==> config.mk <==
export PLATFORM = ihp-sg13g2
export DESIGN_NAME = pixel_stream_collector_flat
export DESIGN_NICKNAME = d
export VERILOG_FILES = /design/src/rtl/pixel_stream_collector_if.sv /design/src/rtl/pixel_stream_collector.sv /design/src/flat_wrapper.sv
export SDC_FILE = /design/constraint.sdc
export NUM_CORES = 1
export LEC_CHECK = 0
export ABC_CLOCK_PERIOD_IN_PS = 3100
export BUFFER_PORTS_ARGS = -buffer_cell sg13g2_buf_2
export CORE_MARGIN = 30
export CORE_UTILIZATION = 45
export DETAILED_ROUTE_END_ITERATION = 12
export GPL_TIMING_DRIVEN = 0
export PLACE_DENSITY = 0.63
export RECOVER_POWER = 25
export SLEW_MARGIN = 10
export SYNTH_ARGS = -nofsm -noshare
export SYNTH_HDL_FRONTEND = slang
export SYNTH_SLANG_ARGS = --single-unit
==> constraint.sdc <==
create_clock -name clk -period 3.1 [get_ports clk]
set_input_delay 0.31 -clock clk [delete_from_list [all_inputs] [get_ports clk]]
set_output_delay 0.31 -clock clk [all_outputs]
set_load 0.02 [all_outputs]
==> src/rtl/pixel_stream_collector_if.sv <==
// Pixel stream bundle between the collector and its neighbours: the
// non-back-pressurable upstream pixel feed, the downstream valid/ready
// stream with line/frame tags, and the collector's status outputs.
interface pixel_stream_collector_if #(
    parameter int DATA_W = 8
);
    logic              in_valid;
    logic [DATA_W-1:0] in_pixel;
    logic              out_valid;
    logic              out_ready;
    logic [DATA_W-1:0] out_pixel;
    logic              out_eol;
    logic              out_eof;
    logic              almost_full;
    logic              overflow;
    logic              frame_done;

    // Environment side: feeds pixels and accepts the output stream.
    modport master (
        output in_valid, in_pixel, out_ready,
        input  out_valid, out_pixel, out_eol, out_eof,
        input  almost_full, overflow, frame_done
    );

    // Collector side.
    modport slave (
        input  in_valid, in_pixel, out_ready,
        output out_valid, out_pixel, out_eol, out_eof,
        output almost_full, overflow, frame_done
    );
endinterface

==> src/rtl/pixel_stream_collector.sv <==
// Collects the fixed-latency pixel stream into a small circular FIFO and
// re-emits it with a valid/ready handshake, tagging end-of-line and
// end-of-frame from position counters that advance only on accepted pixels.
// Dropped pixels (FIFO full, no pop) set a sticky overflow flag; frame
// alignment is then lost until the next reset.
module pixel_stream_collector #(
    parameter int DATA_W     = 8,
    parameter int IMG_WIDTH  = 28,
    parameter int IMG_HEIGHT = 28,
    parameter int FIFO_DEPTH = 8
) (
    input  logic                    clk,
    input  logic                    rst_n,
    pixel_stream_collector_if.slave bus
);
    localparam int PTR_W = $clog2(FIFO_DEPTH);
    localparam int CNT_W = $clog2(FIFO_DEPTH + 1);
    localparam int COL_W = $clog2(IMG_WIDTH);
    localparam int ROW_W = (IMG_HEIGHT > 1) ? $clog2(IMG_HEIGHT) : 1;

    localparam logic [CNT_W-1:0] CNT_FULL = CNT_W'(FIFO_DEPTH);
    localparam logic [CNT_W-1:0] CNT_AF   = CNT_W'(FIFO_DEPTH - 2);
    localparam logic [COL_W-1:0] COL_LAST = COL_W'(IMG_WIDTH - 1);
    localparam logic [ROW_W-1:0] ROW_LAST = ROW_W'(IMG_HEIGHT - 1);

    logic [DATA_W-1:0] mem [FIFO_DEPTH];
    logic [PTR_W-1:0]  wr_ptr;
    logic [PTR_W-1:0]  rd_ptr;
    logic [CNT_W-1:0]  count;
    logic [COL_W-1:0]  col;
    logic [ROW_W-1:0]  row;
    logic              overflow_flag;
    logic              frame_done_flag;

    logic not_empty;
    logic pop;
    logic push;
    logic drop;
    logic eol;
    logic eof;

    // Handshake decode; a pop frees a slot so a full FIFO can still take a pixel.
    always_comb begin
        not_empty = (count != '0);
        pop       = not_empty && bus.out_ready;
        push      = bus.in_valid && ((count != CNT_FULL) || pop);
        drop      = bus.in_valid && (count == CNT_FULL) && !pop;
        eol       = not_empty && (col == COL_LAST);
        eof       = eol && (row == ROW_LAST);
    end

    // Pixel storage; contents are not reset, writes are suppressed during reset.
    always_ff @(posedge clk) begin
        if (rst_n && push) begin
            mem[wr_ptr] <= bus.in_pixel;
        end
    end

    // Pointers, occupancy, frame position and status flags.
    always_ff @(posedge clk) begin
        if (!rst_n) begin
            wr_ptr          <= '0;
            rd_ptr          <= '0;
            count           <= '0;
            col             <= '0;
            row             <= '0;
            overflow_flag   <= 1'b0;
            frame_done_flag <= 1'b0;
        end else begin
            if (push) begin
                wr_ptr <= wr_ptr + PTR_W'(1);
            end
            if (pop) begin
                rd_ptr <= rd_ptr + PTR_W'(1);
                if (col == COL_LAST) begin
                    col <= '0;
                    row <= (row == ROW_LAST) ? '0 : row + ROW_W'(1);
                end else begin
                    col <= col + COL_W'(1);
                end
            end
            case ({push, pop})
                2'b10:   count <= count + CNT_W'(1);
                2'b01:   count <= count - CNT_W'(1);
                default: count <= count;
            endcase
            if (drop) begin
                overflow_flag <= 1'b1;
            end
            frame_done_flag <= pop && eof;
        end
    end

    assign bus.out_valid   = not_empty;
    assign bus.out_pixel   = mem[rd_ptr];
    assign bus.out_eol     = eol;
    assign bus.out_eof     = eof;
    assign bus.almost_full = (count >= CNT_AF);
    assign bus.overflow    = overflow_flag;
    assign bus.frame_done  = frame_done_flag;
endmodule
==> src/flat_wrapper.sv <==
// flat-port wrapper written by rule: the top's interface ports become plain ports
module pixel_stream_collector_flat 
#(
    parameter int DATA_W     = 8,
    parameter int IMG_WIDTH  = 28,
    parameter int IMG_HEIGHT = 28,
    parameter int FIFO_DEPTH = 8
)
  (clk, rst_n, bus_in_valid, bus_in_pixel, bus_out_ready, bus_out_valid, bus_out_pixel, bus_out_eol, bus_out_eof, bus_almost_full, bus_overflow, bus_frame_done);
  pixel_stream_collector_if #(.DATA_W(DATA_W)) bus_i ();
  input  logic clk;
  input  logic rst_n;
  input wire logic [$bits(bus_i.in_valid)-1:0] bus_in_valid;
  input wire logic [$bits(bus_i.in_pixel)-1:0] bus_in_pixel;
  input wire logic [$bits(bus_i.out_ready)-1:0] bus_out_ready;
  output wire logic [$bits(bus_i.out_valid)-1:0] bus_out_valid;
  output wire logic [$bits(bus_i.out_pixel)-1:0] bus_out_pixel;
  output wire logic [$bits(bus_i.out_eol)-1:0] bus_out_eol;
  output wire logic [$bits(bus_i.out_eof)-1:0] bus_out_eof;
  output wire logic [$bits(bus_i.almost_full)-1:0] bus_almost_full;
  output wire logic [$bits(bus_i.overflow)-1:0] bus_overflow;
  output wire logic [$bits(bus_i.frame_done)-1:0] bus_frame_done;
  assign bus_i.in_valid = bus_in_valid;
  assign bus_i.in_pixel = bus_in_pixel;
  assign bus_i.out_ready = bus_out_ready;
  assign bus_out_valid = bus_i.out_valid;
  assign bus_out_pixel = bus_i.out_pixel;
  assign bus_out_eol = bus_i.out_eol;
  assign bus_out_eof = bus_i.out_eof;
  assign bus_almost_full = bus_i.almost_full;
  assign bus_overflow = bus_i.overflow;
  assign bus_frame_done = bus_i.frame_done;
  pixel_stream_collector #(.DATA_W(DATA_W), .IMG_WIDTH(IMG_WIDTH), .IMG_HEIGHT(IMG_HEIGHT), .FIFO_DEPTH(FIFO_DEPTH)) u_core (.clk(clk), .rst_n(rst_n), .bus(bus_i));
endmodule
Yosys cells after proc, flatten, opt, wreduce, memory -nomap -nowiden
Memories as Yosys holds them, arrays and structs flattened. A register that Yosys moved wholly into a read port is not among the register bits.
Cells that the tools add are included.
{"block": "word_totals", "output_inout_bits": 14, "mem_bits_rw": 64, "n_memories": 1, "latchBits": 0, "in_bits": 12, "wordCells": 41, "rom_bits": 0, "ff_bits": 22}
{"memory": "u_core.mem", "depth": 8, "word_bits": 8, "rd": 1, "rd_ports_with_merged_regs": 1, "wr": 1, "line_no": "pixel_stream_collector.sv:26", "rtl": "logic [DATA_W-1:0] mem [FIFO_DEPTH];"}
{"block": "op_classes", "addsub": 6, "muxes": 7, "reduce_logical": 13, "mul": 0, "eq_ne": 6, "n_div": 0, "shifts": 0, "order_cmp": 1, "bitwise_logic": 0}
{"cell": "adder 5 x 1 -> 5 bit (second input constant)", "n": 2}
{"cell": "equality test 5 bit (second input constant)", "n": 2}
{"cell": "two-way mux 5 bit", "n": 2}
{"cell": "logical AND 1 bit", "n": 8}
{"cell": "one-hot mux 4 bit (2 select lines)", "n": 1}
{"cell": "adder 3 x 1 -> 3 bit (second input constant)", "n": 2}
{"cell": "two-way mux 3 bit", "n": 2}
{"cell": "adder 4 x 1 -> 4 bit (second input constant)", "n": 1}
{"cell": "equality test 4 bit (second input constant)", "n": 1}
{"cell": ">= comparator 4 x 3 -> 1 bit (second input constant)", "n": 1}
{"cell": "inequality test 4 bit (second input constant)", "n": 1}
{"cell": "nonzero test 4 bit", "n": 1}
{"cell": "subtractor 4 x 1 -> 4 bit (second input constant)", "n": 1}
{"cell": "equality test 2 x 1 -> 1 bit (second input constant)", "n": 1}
{"cell": "equality test 2 bit (second input constant)", "n": 1}
{"cell": "two-way mux 1 bit", "n": 2}
{"cell": "AND reduction 2 bit", "n": 1}
{"cell": "nonzero test 2 bit", "n": 1}
{"cell": "logical NOT 1 bit", "n": 1}
{"cell": "logical OR 1 bit", "n": 1}

Depth between registers and ports, before layout
Gate-level depths: netlist of the first run.
{"block": "depth", "ltp_word": 7, "depth_mapped": 7, "ltp_nobuf": 5}

Worst setup path before layout of the first run
Ideal clock, no wire load.
{"block": "synth_path", "path_type": "register to output", "from": "register with a tool-made name", "to": "output bus_out_pixel[0]", "path_buffers": 2, "slack_ps": 1795, "stages_incl_launch_ff": 5, "required_time_ps": 2790, "arrival_time_ps": 995, "path_cell_list": "dfrbpq_1 buf_2 buf_2 mux4_1 mux2_1"}
{"item": "to (decl)", "line_no": "flat_wrapper.sv:17", "rtl": "output wire logic [$bits(bus_i.out_pixel)-1:0] bus_out_pixel;"}

==> impl_metrics.csv, run 1 <==
group,metric,value,unit
timing,drv_fanout,1,
drt,drt_first_pass_iters,4,
worst_setup_path,worst-path-max-fanout,8,
drt,routed_wl,12600,µm
place,io_buffers,16,
cells_and_area,final_area,9120,µm²
timing,finalSetupTns,0,ps
synthesis,yosys.area.top_type_share,0.550,
worst_hold_path,min_path_type,"in2reg",
cells_and_area,drive_above_1_share,0.0938,
worst_setup_path,cp-end-kind,"output port",
floorplanning,start_util,0.453,
place,post-dp-hpwl,8990,µm
status,outcome,"finished, violations left",
clocking,cts_resized,0,
floorplanning,core,17500,µm²
place,dp_slack,1280,ps
timing,drv_slew,0,
grt,antenna_found_initial,0,
timing,max_slew.worst_pin.slew,674,ps
timing,finalSetupViolCount,0,
power_and_ir_drop,ir_drop,0.00362,V
floorplanning,die_width,193,µm
grt,overflow,0,
floorplanning,floorplan.rows,35,
timing,min_period,2130,ps
floorplanning,taps,0,
place,gp_congestion,0.482,
power_and_ir_drop,power_density,324,nW/µm²
timing,grt_setup_unrepaired,"no",
grt,grt_pass1_vias,2973,
floorplanning,die_area,37200,µm²
synthesis,synth_cell_types,34,
synthesis,netlist_area,7930,µm²
timing,fin_crit_sh,0.688,
grt,grt_first_pass_wirelength,19900,µm
power_and_ir_drop,p_leak,572,nW
synthesis,netlist_instances,343,
timing,max_freq,0.469,GHz
synthesis,yosysMostFrequentCell,"dfrbpq_1",
clocking,clock_latency,340,ps
synthesis,yosys-top-cells-area,"dfrbpq_1 55%, mux2_1 18%, mux4_1 7.7%",
clocking,clkSlewWorstSetupHoldPaths,40,ps
clocking,postCtsHoldBufs,0,
floorplanning,io_pins,26,
synthesis,seq_area_frac_synth,0.550,
cells_and_area,fillers,963,
worst_setup_path,start_kind,"flip-flop",
clocking,clockBufferDepth,2,
synthesis,synth_warnings,1,
synthesis,synthTopCellsByCount,"89 x dfrbpq_1, 77 x mux2_1, 17 x buf_1, 16 x mux4_1, 16 x nor2_1",
drt,routedWlPerCell,26.3,µm
cells_and_area,final_nets,487,
clocking,clock-sinks,89,
timing,relSlewSlack,0.731,
status,violations,"fanout limit",
cells_and_area,n_antenna_cell,0,
worst_setup_path,worstPathRequired,2790,ps
cells_and_area,area_delta_synth_final,15.0,%
synthesis,avgSynthCellArea,23.1,µm²
timing,fin_skew,5.52,ps
grt,grt_max_degree,17,
clocking,cts_tree,"built",
clocking,cts_max_level,4,
synthesis,ys.flop_type,"dfrbpq_1",
synthesis,yosys_register_bits,89,
worst_setup_path,arrival,1820,ps
place,placed_area,8780,µm²
clocking,postCtsSetupBuffers,0,
clocking,cts-root-buf,"buf_4",
worst_setup_path,crit_type,"reg2out",
drt,detail_route.iter0.violations,113,
timing,finalHoldViolations,0,
grt,grtUsageTotal,0.0482,
timing,worst_slack,967,ps
drt,vias,2702,
clocking,cts-buffers-inserted,17,
drt,via_per_inst,5.63,
drt,antenna_left,0,
job,maxCapViolations,0,
synthesis,yosysTopAreaCell,"dfrbpq_1",
drt,route.detailed.drc,0,
floorplanning,die_h,193,µm
[layout make-up]
cell class                      count  area [µm²]  area share
Buffer                             34         298      0.0326
Clock buffer                       17         392      0.0430
Clock inverter                      7        38.1     0.00418
Inverter                           10        59.9     0.00656
Multi-Input combinational cell    209        3130       0.343
Sequential cell                    89        4360       0.478
Tie cell                           89         646      0.0708
Timing Repair Buffer               25         203      0.0223
[layout by cell type, fill, tap and decap left out, drive strengths merged, types with 9 or more instances in the layout]
master / n
mux4: 16
buf: 76
dfrbpq: 89
inv: 17
mux2: 77
tiehi: 89
nand2: 12
a21oi: 12
and2: 9
nor2: 16
nand3: 10
[path summary, 6_finish.rpt]
kind	depth (start not counted)	slack (ps)	endpoint	startpoint
worst max-delay path	6	970	bus_out_pixel[3]	flip-flop
worst min-delay path	3	250	u_core.count[3]$_SDFFE_PN0P_	rst_n
worst max register to register	6	1510	u_core.mem[5][6]$_DFFE_PP_	u_core.count[1]$_SDFFE_PN0P_
worst min register to register	2	310	u_core.bus.overflow$_SDFFE_PN0P_	u_core.bus.overflow$_SDFFE_PN0P_
[report_power, final]
group / switching (mW) / total [mW] / internal, mW
Clock: 0.295 / 0.692 / 0.396
Sequential: 0.0540 / 1.82 / 1.77
Combinational: 0.208 / 0.441 / 0.233
[critical path, stage by stage, from the launching register on]
cell      delay [ps]
dfrbpq_1         180
buf_2            190
buf_2            170
buf_1            390
mux4_1           340
mux2_1           130
buf_2            100
[metrics by stage]
| stage | power [mW] | util | hold WS (ps) | std cells |
|---|---|---|---|---|
| global placement | 2.28 | 0.497 | 294 | 447 |
| floorplan | 2.17 | - | 298 | 431 |
| detailed placement | 2.30 | 0.501 | 306 | 456 |
| finish | 2.96 | 0.521 | 254 | 480 |
| global route | 3.07 | 0.521 | 244 | 480 |
| CTS | 3.00 | 0.526 | 222 | 480 |
[flip-flops by register name (all words and copies together) (netlist names), named ones only]
signal and flops:
u_core.wr_ptr 3, u_core.row 5, u_core.bus.frame_done 1, u_core.bus.overflow 1, u_core.rd_ptr 3, u_core.mem 64, u_core.col 5, u_core.count 4
[cell families (layout without fill, tap and decap cells)]
| family | after synthesis | after routing | share of synthesized area |
|---|---|---|---|
| xor+xnor | 10 | 10 | 0.0183 |
| flops | 89 | 89 | 0.550 |
| other cells | 1 | 89 | 0.000915 |
| buf+inv | 44 | 93 | 0.0522 |
| mux | 93 | 93 | 0.253 |
| simple gates | 85 | 85 | 0.0986 |
| compound gates | 21 | 21 | 0.0274 |
[per-layer routing]
layer / track usage / wire [µm] / vias up
Metal1: - / - / 1474
Metal4: 0.000965 / 149 / 0
Metal3: 0.0739 / 5300 / 15
Metal5: 0 / 0 / -
Metal2: 0.124 / 7190 / 1213
(Power assumes the default switching activity.)
==> run 2, diff against run 1 <==
- ABC_AREA: unset -> 1
- ABC_CLOCK_PERIOD_IN_PS: 3100 -> 1800
- PLACE_DENSITY: 0.63 -> 0.65
- clock period: 3.1 -> 1.8 ns (I/O delays scaled with it)
==> run 2 against run 1 <==
  * The run still ends with fanout limit unresolved
  * First-iteration DRC count grew 46%
  * Non-clock buffer count grew 13
  * Highest routed layer unchanged
  * Register-to-register slack lost 1300 ps
  * Critical path depth grew 1
  * Sequential power grew 71%
  * Flip-flop and latch count is the same
  * Global-route usage grew 0.92 points
  * Critical endpoint is now bus_out_pixel[1]
  * Routed wire length grew 20%
  * Clock power grew 72%
==> impl_metrics.csv, run 2 <==
group,metric,value,unit
synthesis,netlist_area,7920,µm²
cells_and_area,final_common_cell,"o21ai_1",
status,violations,"fanout limit",
grt,use_metal4,0,
grt,grt_first_pass_wirelength,23800,µm
drt,detail_route.iter0.violations,165,
cells_and_area,n_antenna_cell,0,
floorplanning,die_area,37100,µm²
drt,vias,3469,
synthesis,synth_compound_area_frac,0.171,
synthesis,synthXorXnorAreaFrac,0.00733,
drt,antenna_left,0,
cells_and_area,stdcell_count,643,
drt,drt_first_pass_iters,4,
floorplanning,start_util,0.454,
cells_and_area,area_delta_synth_final,19.0,%
timing,finalSetupViolCount,0,
place,place_inst,619,
clocking,clkSlewWorstSetupHoldPaths,40,ps
timing,finalSetupTns,0,ps
floorplanning,taps,0,
clocking,clock-sinks,89,
worst_setup_path,cp-end-kind,"output port",
grt,use_metal3,0.0917,
clocking,clockBufferDepth,2,
synthesis,avgSynthCellArea,16.3,µm²
clocking,postCtsHoldBufs,0,
worst_setup_path,critPathSlowestCell,"buf_1",
synthesis,yosysTopAreaCell,"dfrbpq_1",
clocking,clock_latency,340,ps
power_and_ir_drop,power,5.01,mW
timing,grt_setup_unrepaired,"no",
place,placed_area,8930,µm²
worst_setup_path,crit_type,"reg2out",
synthesis,seq_area_frac_synth,0.550,
cells_and_area,largest_register_ffs,64,
worst_setup_path,worstPathRequired,1620,ps
clocking,cts_max_level,4,
grt,grt_max_degree,17,
grt,gr-max-usage-layer,"Metal2",
synthesis,yosys-top-cells-area,"dfrbpq_1 55%, o21ai_1 14%, nand2_1 6.7%",
status,outcome,"finished, violations left",
worst_setup_path,max_stage_delay,220,ps
clocking,cts-buffers-inserted,17,
timing,max_slew.worst_pin.slew,304,ps
timing,fin_skew,5.94,ps
power_and_ir_drop,p_leak,542,nW
clocking,cts-root-buf,"buf_4",
floorplanning,io_pins,26,
synthesis,netlist_instances,487,
synthesis,synthSimpleGateAreaFrac,0.164,
timing,finalHoldViolations,0,
drt,via_per_inst,5.40,
floorplanning,die_h,193,µm
drt,route.detailed.drc,0,
drt,routed_wl,15200,µm
cells_and_area,final_cell_mix,"121 x o21ai_1, 89 x tiehi, 88 x dfrbpq_1, 77 x nand2_1, 53 x inv_1",
worst_setup_path,crit_chain,"inv_1, buf_1, buf_1, o21ai_1, o21ai_1, mux2_1, buf_2",
synthesis,ys.flop_type,"dfrbpq_1",
grt,overflow,0,
timing,drv_slew,0,
grt,metal2_usage,0.144,
synthesis,synthTopCellsByCount,"121 x o21ai_1, 89 x dfrbpq_1, 73 x nand2_1, 46 x inv_1, 32 x nor2_1",
cells_and_area,top_regs,"u_core.mem: 64 flops, u_core.col: 5 flops, u_core.row: 5 flops",
timing,drv_fanout,1,
synthesis,yosys.area.top_type_share,0.550,
worst_setup_path,critPathTopFamily,"buffers and inverters",
timing,fin_crit_sh,0.915,
floorplanning,die_width,193,µm
worst_setup_path,crit_buf_inv,4,
floorplanning,floorplan.rows,35,
timing,min_period,1650,ps
floorplanning,core,17500,µm²
synthesis,synth_comb_area_leader,"compound AO/OA/AOI/OAI gates",
clocking,cts_tree,"built",
power_and_ir_drop,ir_drop,0.00447,V
synthesis,synthMuxAreaShare,0.0183,
synthesis,synth_warnings,1,
worst_setup_path,worst-path-max-fanout,8,
worst_hold_path,min_path_type,"in2reg",
cells_and_area,final_area,9420,µm²
grt,antenna_found_initial,0,
cells_and_area,utilization,0.540,
grt,grt_pass1_vias,3609,
timing,relSlewSlack,0.879,
power_and_ir_drop,power_density,532,nW/µm²
synthesis,synth_cell_types,26,
cells_and_area,drive_above_1_share,0.129,
cells_and_area,final_nets,650,
synthesis,yosysMostFrequentCell,"o21ai_1",
timing,max_freq,0.607,GHz
timing,worst_slack,152,ps
place,dp_slack,213,ps
clocking,postCtsSetupBuffers,0,
place,post-dp-hpwl,11700,µm
drt,routedWlPerCell,23.7,µm
synthesis,yosys_register_bits,89,
worst_setup_path,start_kind,"flip-flop",
place,io_buffers,25,
grt,grtUsageTotal,0.0574,
job,maxCapViolations,0,
worst_setup_path,arrival,1470,ps
timing,timing.hold.ws,62.0,ps
cells_and_area,regMostFlops,"u_core.mem",
place,gp_congestion,0.481,
==> run 2: cell count changes in the layout (fill, tap and decap cells not counted), moves of 7 or more <==
| cell | change |
|---|---|
| inv_1 | +37 |
| nand2_1 | +65 |
| mux4_1 | -16 |
| o21ai_1 | +117 |
| mux2_1 | -69 |
| and2_1 | -9 |
| a21oi_1 | +13 |
| nor2_1 | +18 |
| buf_1 | -7 |
| buf_8 | +10 |
| nand2_2 | +9 |
==> run 2: cell type report <==
class | instances | area (µm²)
Timing Repair Buffer | 44 | 410
Sequential cell | 89 | 4360
Inverter | 50 | 287
Fill cell | 1026 | 8040
Clock inverter | 7 | 38.1
Clock buffer | 17 | 392
Multi-Input combinational cell | 319 | 2830
Buffer | 28 | 461
Tie cell | 89 | 646
==> run 2: cell families (layout without fill, tap and decap cells) <==
family / count (synthesis) / in the layout
multiplexers: 8 / 8
other: 1 / 89
flip-flops: 89 / 89
AO/OA/AOI/OAI: 148 / 148
buffers and inverters: 78 / 146
AND/OR/NAND/NOR: 159 / 159
XOR/XNOR: 4 / 4
==> run 2: path summary, 6_finish.rpt <==
check / startpoint / end / slack, ps / cells after the start
hold / removal: bus_in_valid / u_core.bus.overflow$_SDFFE_PN0P_ / 60 / 3
setup / recovery: flip-flop / bus_out_pixel[1] / 150 / 7
hold reg to reg: u_core.mem[3][3]$_DFFE_PP_ / u_core.mem[3][3]$_DFFE_PP_ / 290 / 2
setup reg to reg: u_core.count[0]$_SDFFE_PN0P_ / u_core.mem[0][7]$_DFFE_PP_ / 200 / 11
==> run 2: per-layer routing <==
layer   vias up  wire length, µm
Metal5        -                0
Metal3       49             6510
Metal2     1533             8410
Metal4        0              294
Metal1     1887                -
==> run 2: worst min-delay path: stages <==
cell and delay, ps:
buf_2 70, nand2b_1 50, a21oi_1 60
==> run 2: report_power, final <==
| part | switching (mW) | internal [mW] |
|---|---|---|
| clock | 0.512 | 0.682 |
| sequential | 0.0931 | 3.01 |
| combinational | 0.432 | 0.279 |
| total | 1.04 | 3.97 |
==> run 2: what timing repair did <==
| item | CTS | global route |
|---|---|---|
| resized for setup | 5 | 11 |
| gates cloned | 0 | 0 |
| pin swaps | 1 | 1 |
| endpoints found under the setup margin | 8 | 8 |
==> run 3, diff against run 2 <==
==> constraint.sdc (replaced) <==
create_clock -name clk -period 1.8 [get_ports clk]
set_input_delay 0.36 -clock clk [delete_from_list [all_inputs] [get_ports clk]]
set_output_delay 0.36 -clock clk [all_outputs]
set_load 0.02 [all_outputs]
==> run 3 against run 2 <==
  * Power grew 0.51%
  * Sequential share of layout area down 0.81 points
  * The run still ends with fanout limit unresolved
  * Maximum frequency down 6.8%
  * Hold slack better by 180 ps
  * Routed wire length grew 1.4%
  * Die area unchanged
  * Clock skew shrank 1.3 ps
  * Combinational power rose by 3.8%
  * Global-route usage is essentially flat
  * Largest power group unchanged
  * Flip-flop and latch count unchanged
  * Highest routed layer unchanged
==> impl_metrics.csv, run 3 (synthesized netlist as in run 2, its figures left out) <==
group,metric,value,unit
status,outcome,"finished, violations left",
status,violations,"fanout limit",
worst_setup_path,r2r-start,"u_core.count[0]$_SDFFE_PN0P_",
drt,route.detailed.drc,0,
job,maxCapViolations,0,
power_and_ir_drop,p_int,4.00,mW
floorplanning,die_width,193,µm
drt,wl_metal2,8650,µm
place,post-dp-hpwl,11700,µm
cells_and_area,final_common_cell,"o21ai_1",
drt,antenna_left,0,
timing,finalSetupViolCount,0,
worst_hold_path,min_delay_path_depth,3,
cells_and_area,fillers,1005,
worst_setup_path,start_kind,"flip-flop",
floorplanning,taps,0,
grt,grt_pass1_vias,3618,
place,gp_congestion,0.481,
drt,routed_wl,15400,µm
worst_setup_path,ff2ff_setup_slack,180,ps
power_and_ir_drop,switching_share,0.207,
timing,finalHoldViolations,0,
cells_and_area,regMostFlops,"u_core.mem",
drt,via_per_inst,5.40,
drt,detail_route.iter0.violations,166,
drt,drt_first_pass_iters,4,
timing,min_period,1770,ps
floorplanning,start_util,0.454,
grt,metal2_usage,0.145,
timing,max_slew.worst_pin.slew,317,ps
floorplanning,die_area,37100,µm²
clocking,clkSlewWorstSetupHoldPaths,40,ps
worst_setup_path,max_stage_delay,240,ps
timing,finalSetupTns,0,ps
worst_setup_path,worst-path-max-fanout,8,
grt,use_metal3,0.0922,
drt,wl_metal3,6590,µm
cells_and_area,utilization,0.549,
timing,fin_crit_sh,0.982,
timing,worst_slack,32.0,ps
grt,grt_max_degree,17,
place,io_buffers,25,
worst_hold_path,min_path_type,"in2reg",
timing,max_freq,0.566,GHz
clocking,cts_tree,"built",
timing,relSlewSlack,0.873,
worst_setup_path,worstPathRequired,1440,ps
cells_and_area,drive_above_1_share,0.139,
grt,antenna_found_initial,0,
timing,drv_slew,0,
grt,grtUsageTotal,0.0579,
power_and_ir_drop,power_frac_seq,0.617,
clocking,postCtsHoldBufs,0,
drt,routedWlPerCell,23.8,µm
clocking,cts-root-buf,"buf_4",
clocking,cts-buffers-inserted,17,
drt,wl_metal4,186,µm
timing,fin_skew,4.68,ps
clocking,clock_latency,340,ps
cells_and_area,n_antenna_cell,0,
power_and_ir_drop,clkPwrFrac,0.237,
timing,grt_setup_unrepaired,"yes",
worst_setup_path,crit_chain,"inv_8, buf_16, buf_16, buf_16, buf_16, o21ai_1, o21ai_1, mux2_1, buf_8",
floorplanning,io_pins,26,
worst_setup_path,rr_endpoint,"u_core.mem[0][7]$_DFFE_PP_",
clocking,clockBufferDepth,2,
floorplanning,floorplan.rows,35,
place,dp_slack,32.9,ps
worst_setup_path,crit_type,"reg2out",
place,place_inst,619,
worst_hold_path,min_to,"u_core.bus.overflow$_SDFFE_PN0P_",
grt,grt_first_pass_wirelength,24000,µm
worst_hold_path,min_from,"bus_in_valid",
clocking,cts_max_level,4,
worst_setup_path,path_common_cell,"buf_16",
timing,drv_fanout,1,
clocking,clock-sinks,89,
cells_and_area,final_nets,654,
power_and_ir_drop,power_density,525,nW/µm²
worst_setup_path,arrival,1410,ps
cells_and_area,final_cell_mix,"121 x o21ai_1, 89 x tiehi, 88 x dfrbpq_1, 77 x nand2_1, 53 x inv_1",
power_and_ir_drop,p_leak,537,nW
worst_setup_path,critPathSlowestCell,"dfrbpq_2",
power_and_ir_drop,p_sw,1.04,mW
drt,vias,3491,
floorplanning,die_h,193,µm
power_and_ir_drop,ir_drop,0.00445,V
cells_and_area,top_regs,"u_core.mem: 64 flops, u_core.col: 5 flops, u_core.row: 5 flops",
worst_setup_path,cp-end-kind,"output port",
grt,overflow,0,
cells_and_area,stdcell_count,647,
floorplanning,core,17500,µm²
cells_and_area,area_delta_synth_final,21.1,%
grt,gr-max-usage-layer,"Metal2",
power_and_ir_drop,p_comb_frac,0.147,
worst_setup_path,reg2reg_depth,11,
cells_and_area,largest_register_ffs,64,
grt,use_metal4,0,
[run 3: worst max path at each step]
stage / startpoint / end / slack (ps) / depth (start not counted)
floorplan: flip-flop / bus_out_pixel[3] / 590 / 7
global placement: flip-flop / bus_out_pixel[2] / 290 / 8
detailed placement: flip-flop / bus_out_pixel[4] / 30 / 10
CTS: flip-flop / bus_out_pixel[5] / -9 / 10
global route: flip-flop / bus_out_pixel[4] / -110 / 9
finish: flip-flop / bus_out_pixel[4] / 30 / 9
[run 3: routing by layer]
metal	vias up	share of wire
Metal5	-	0
Metal4	0	0.012
Metal3	46	0.43
Metal2	1550	0.56
Metal1	1895	-
[run 3: cell type report]
type | instances | area [µm²] | share of cell area
Sequential cell | 89 | 4360 | 0.455
Multi-Input combinational cell | 319 | 2830 | 0.295
Tie cell | 89 | 646 | 0.0673
Timing Repair Buffer | 49 | 541 | 0.0564
Buffer | 27 | 483 | 0.0503
Clock buffer | 17 | 392 | 0.0409
Inverter | 50 | 298 | 0.0310
Clock inverter | 7 | 38.1 | 0.00397
[run 3: per-stage QoR]
step / hold WS [ps] / cell area [µm²] / power, mW
global route: 229 / 9590 / 5.25
global placement: 277 / 8790 / 3.81
detailed placement: 281 / 8930 / 3.85
finish: 243 / 9590 / 5.04
floorplan: 257 / 8560 / 3.61
CTS: 234 / 9570 / 5.07
[run 3: what timing repair did]
action | 4_1_cts | 5_1_grt
setup buffers | 1 | 4
pin swaps | 2 | 6
endpoints found under the setup margin | 8 | 8
resized for setup | 26 | 7
[run 3: critical path, delay by kind of cell (launching register included)]
kind / cells / cell delay (ps)
mux: 1 / 160
compound gates: 2 / 240
buf+inv: 6 / 410
flops: 1 / 240
[run 3: power by group through the flow]
stage / registers [mW] / clock network (mW) / logic [mW]
after floorplan: 3.11 / 0 / 0.495
after global placement: 3.13 / 0 / 0.682
after detailed placement: 3.14 / 0 / 0.709
after CTS: 3.11 / 1.23 / 0.734
after global routing: 3.13 / 1.30 / 0.828
final: 3.11 / 1.19 / 0.739
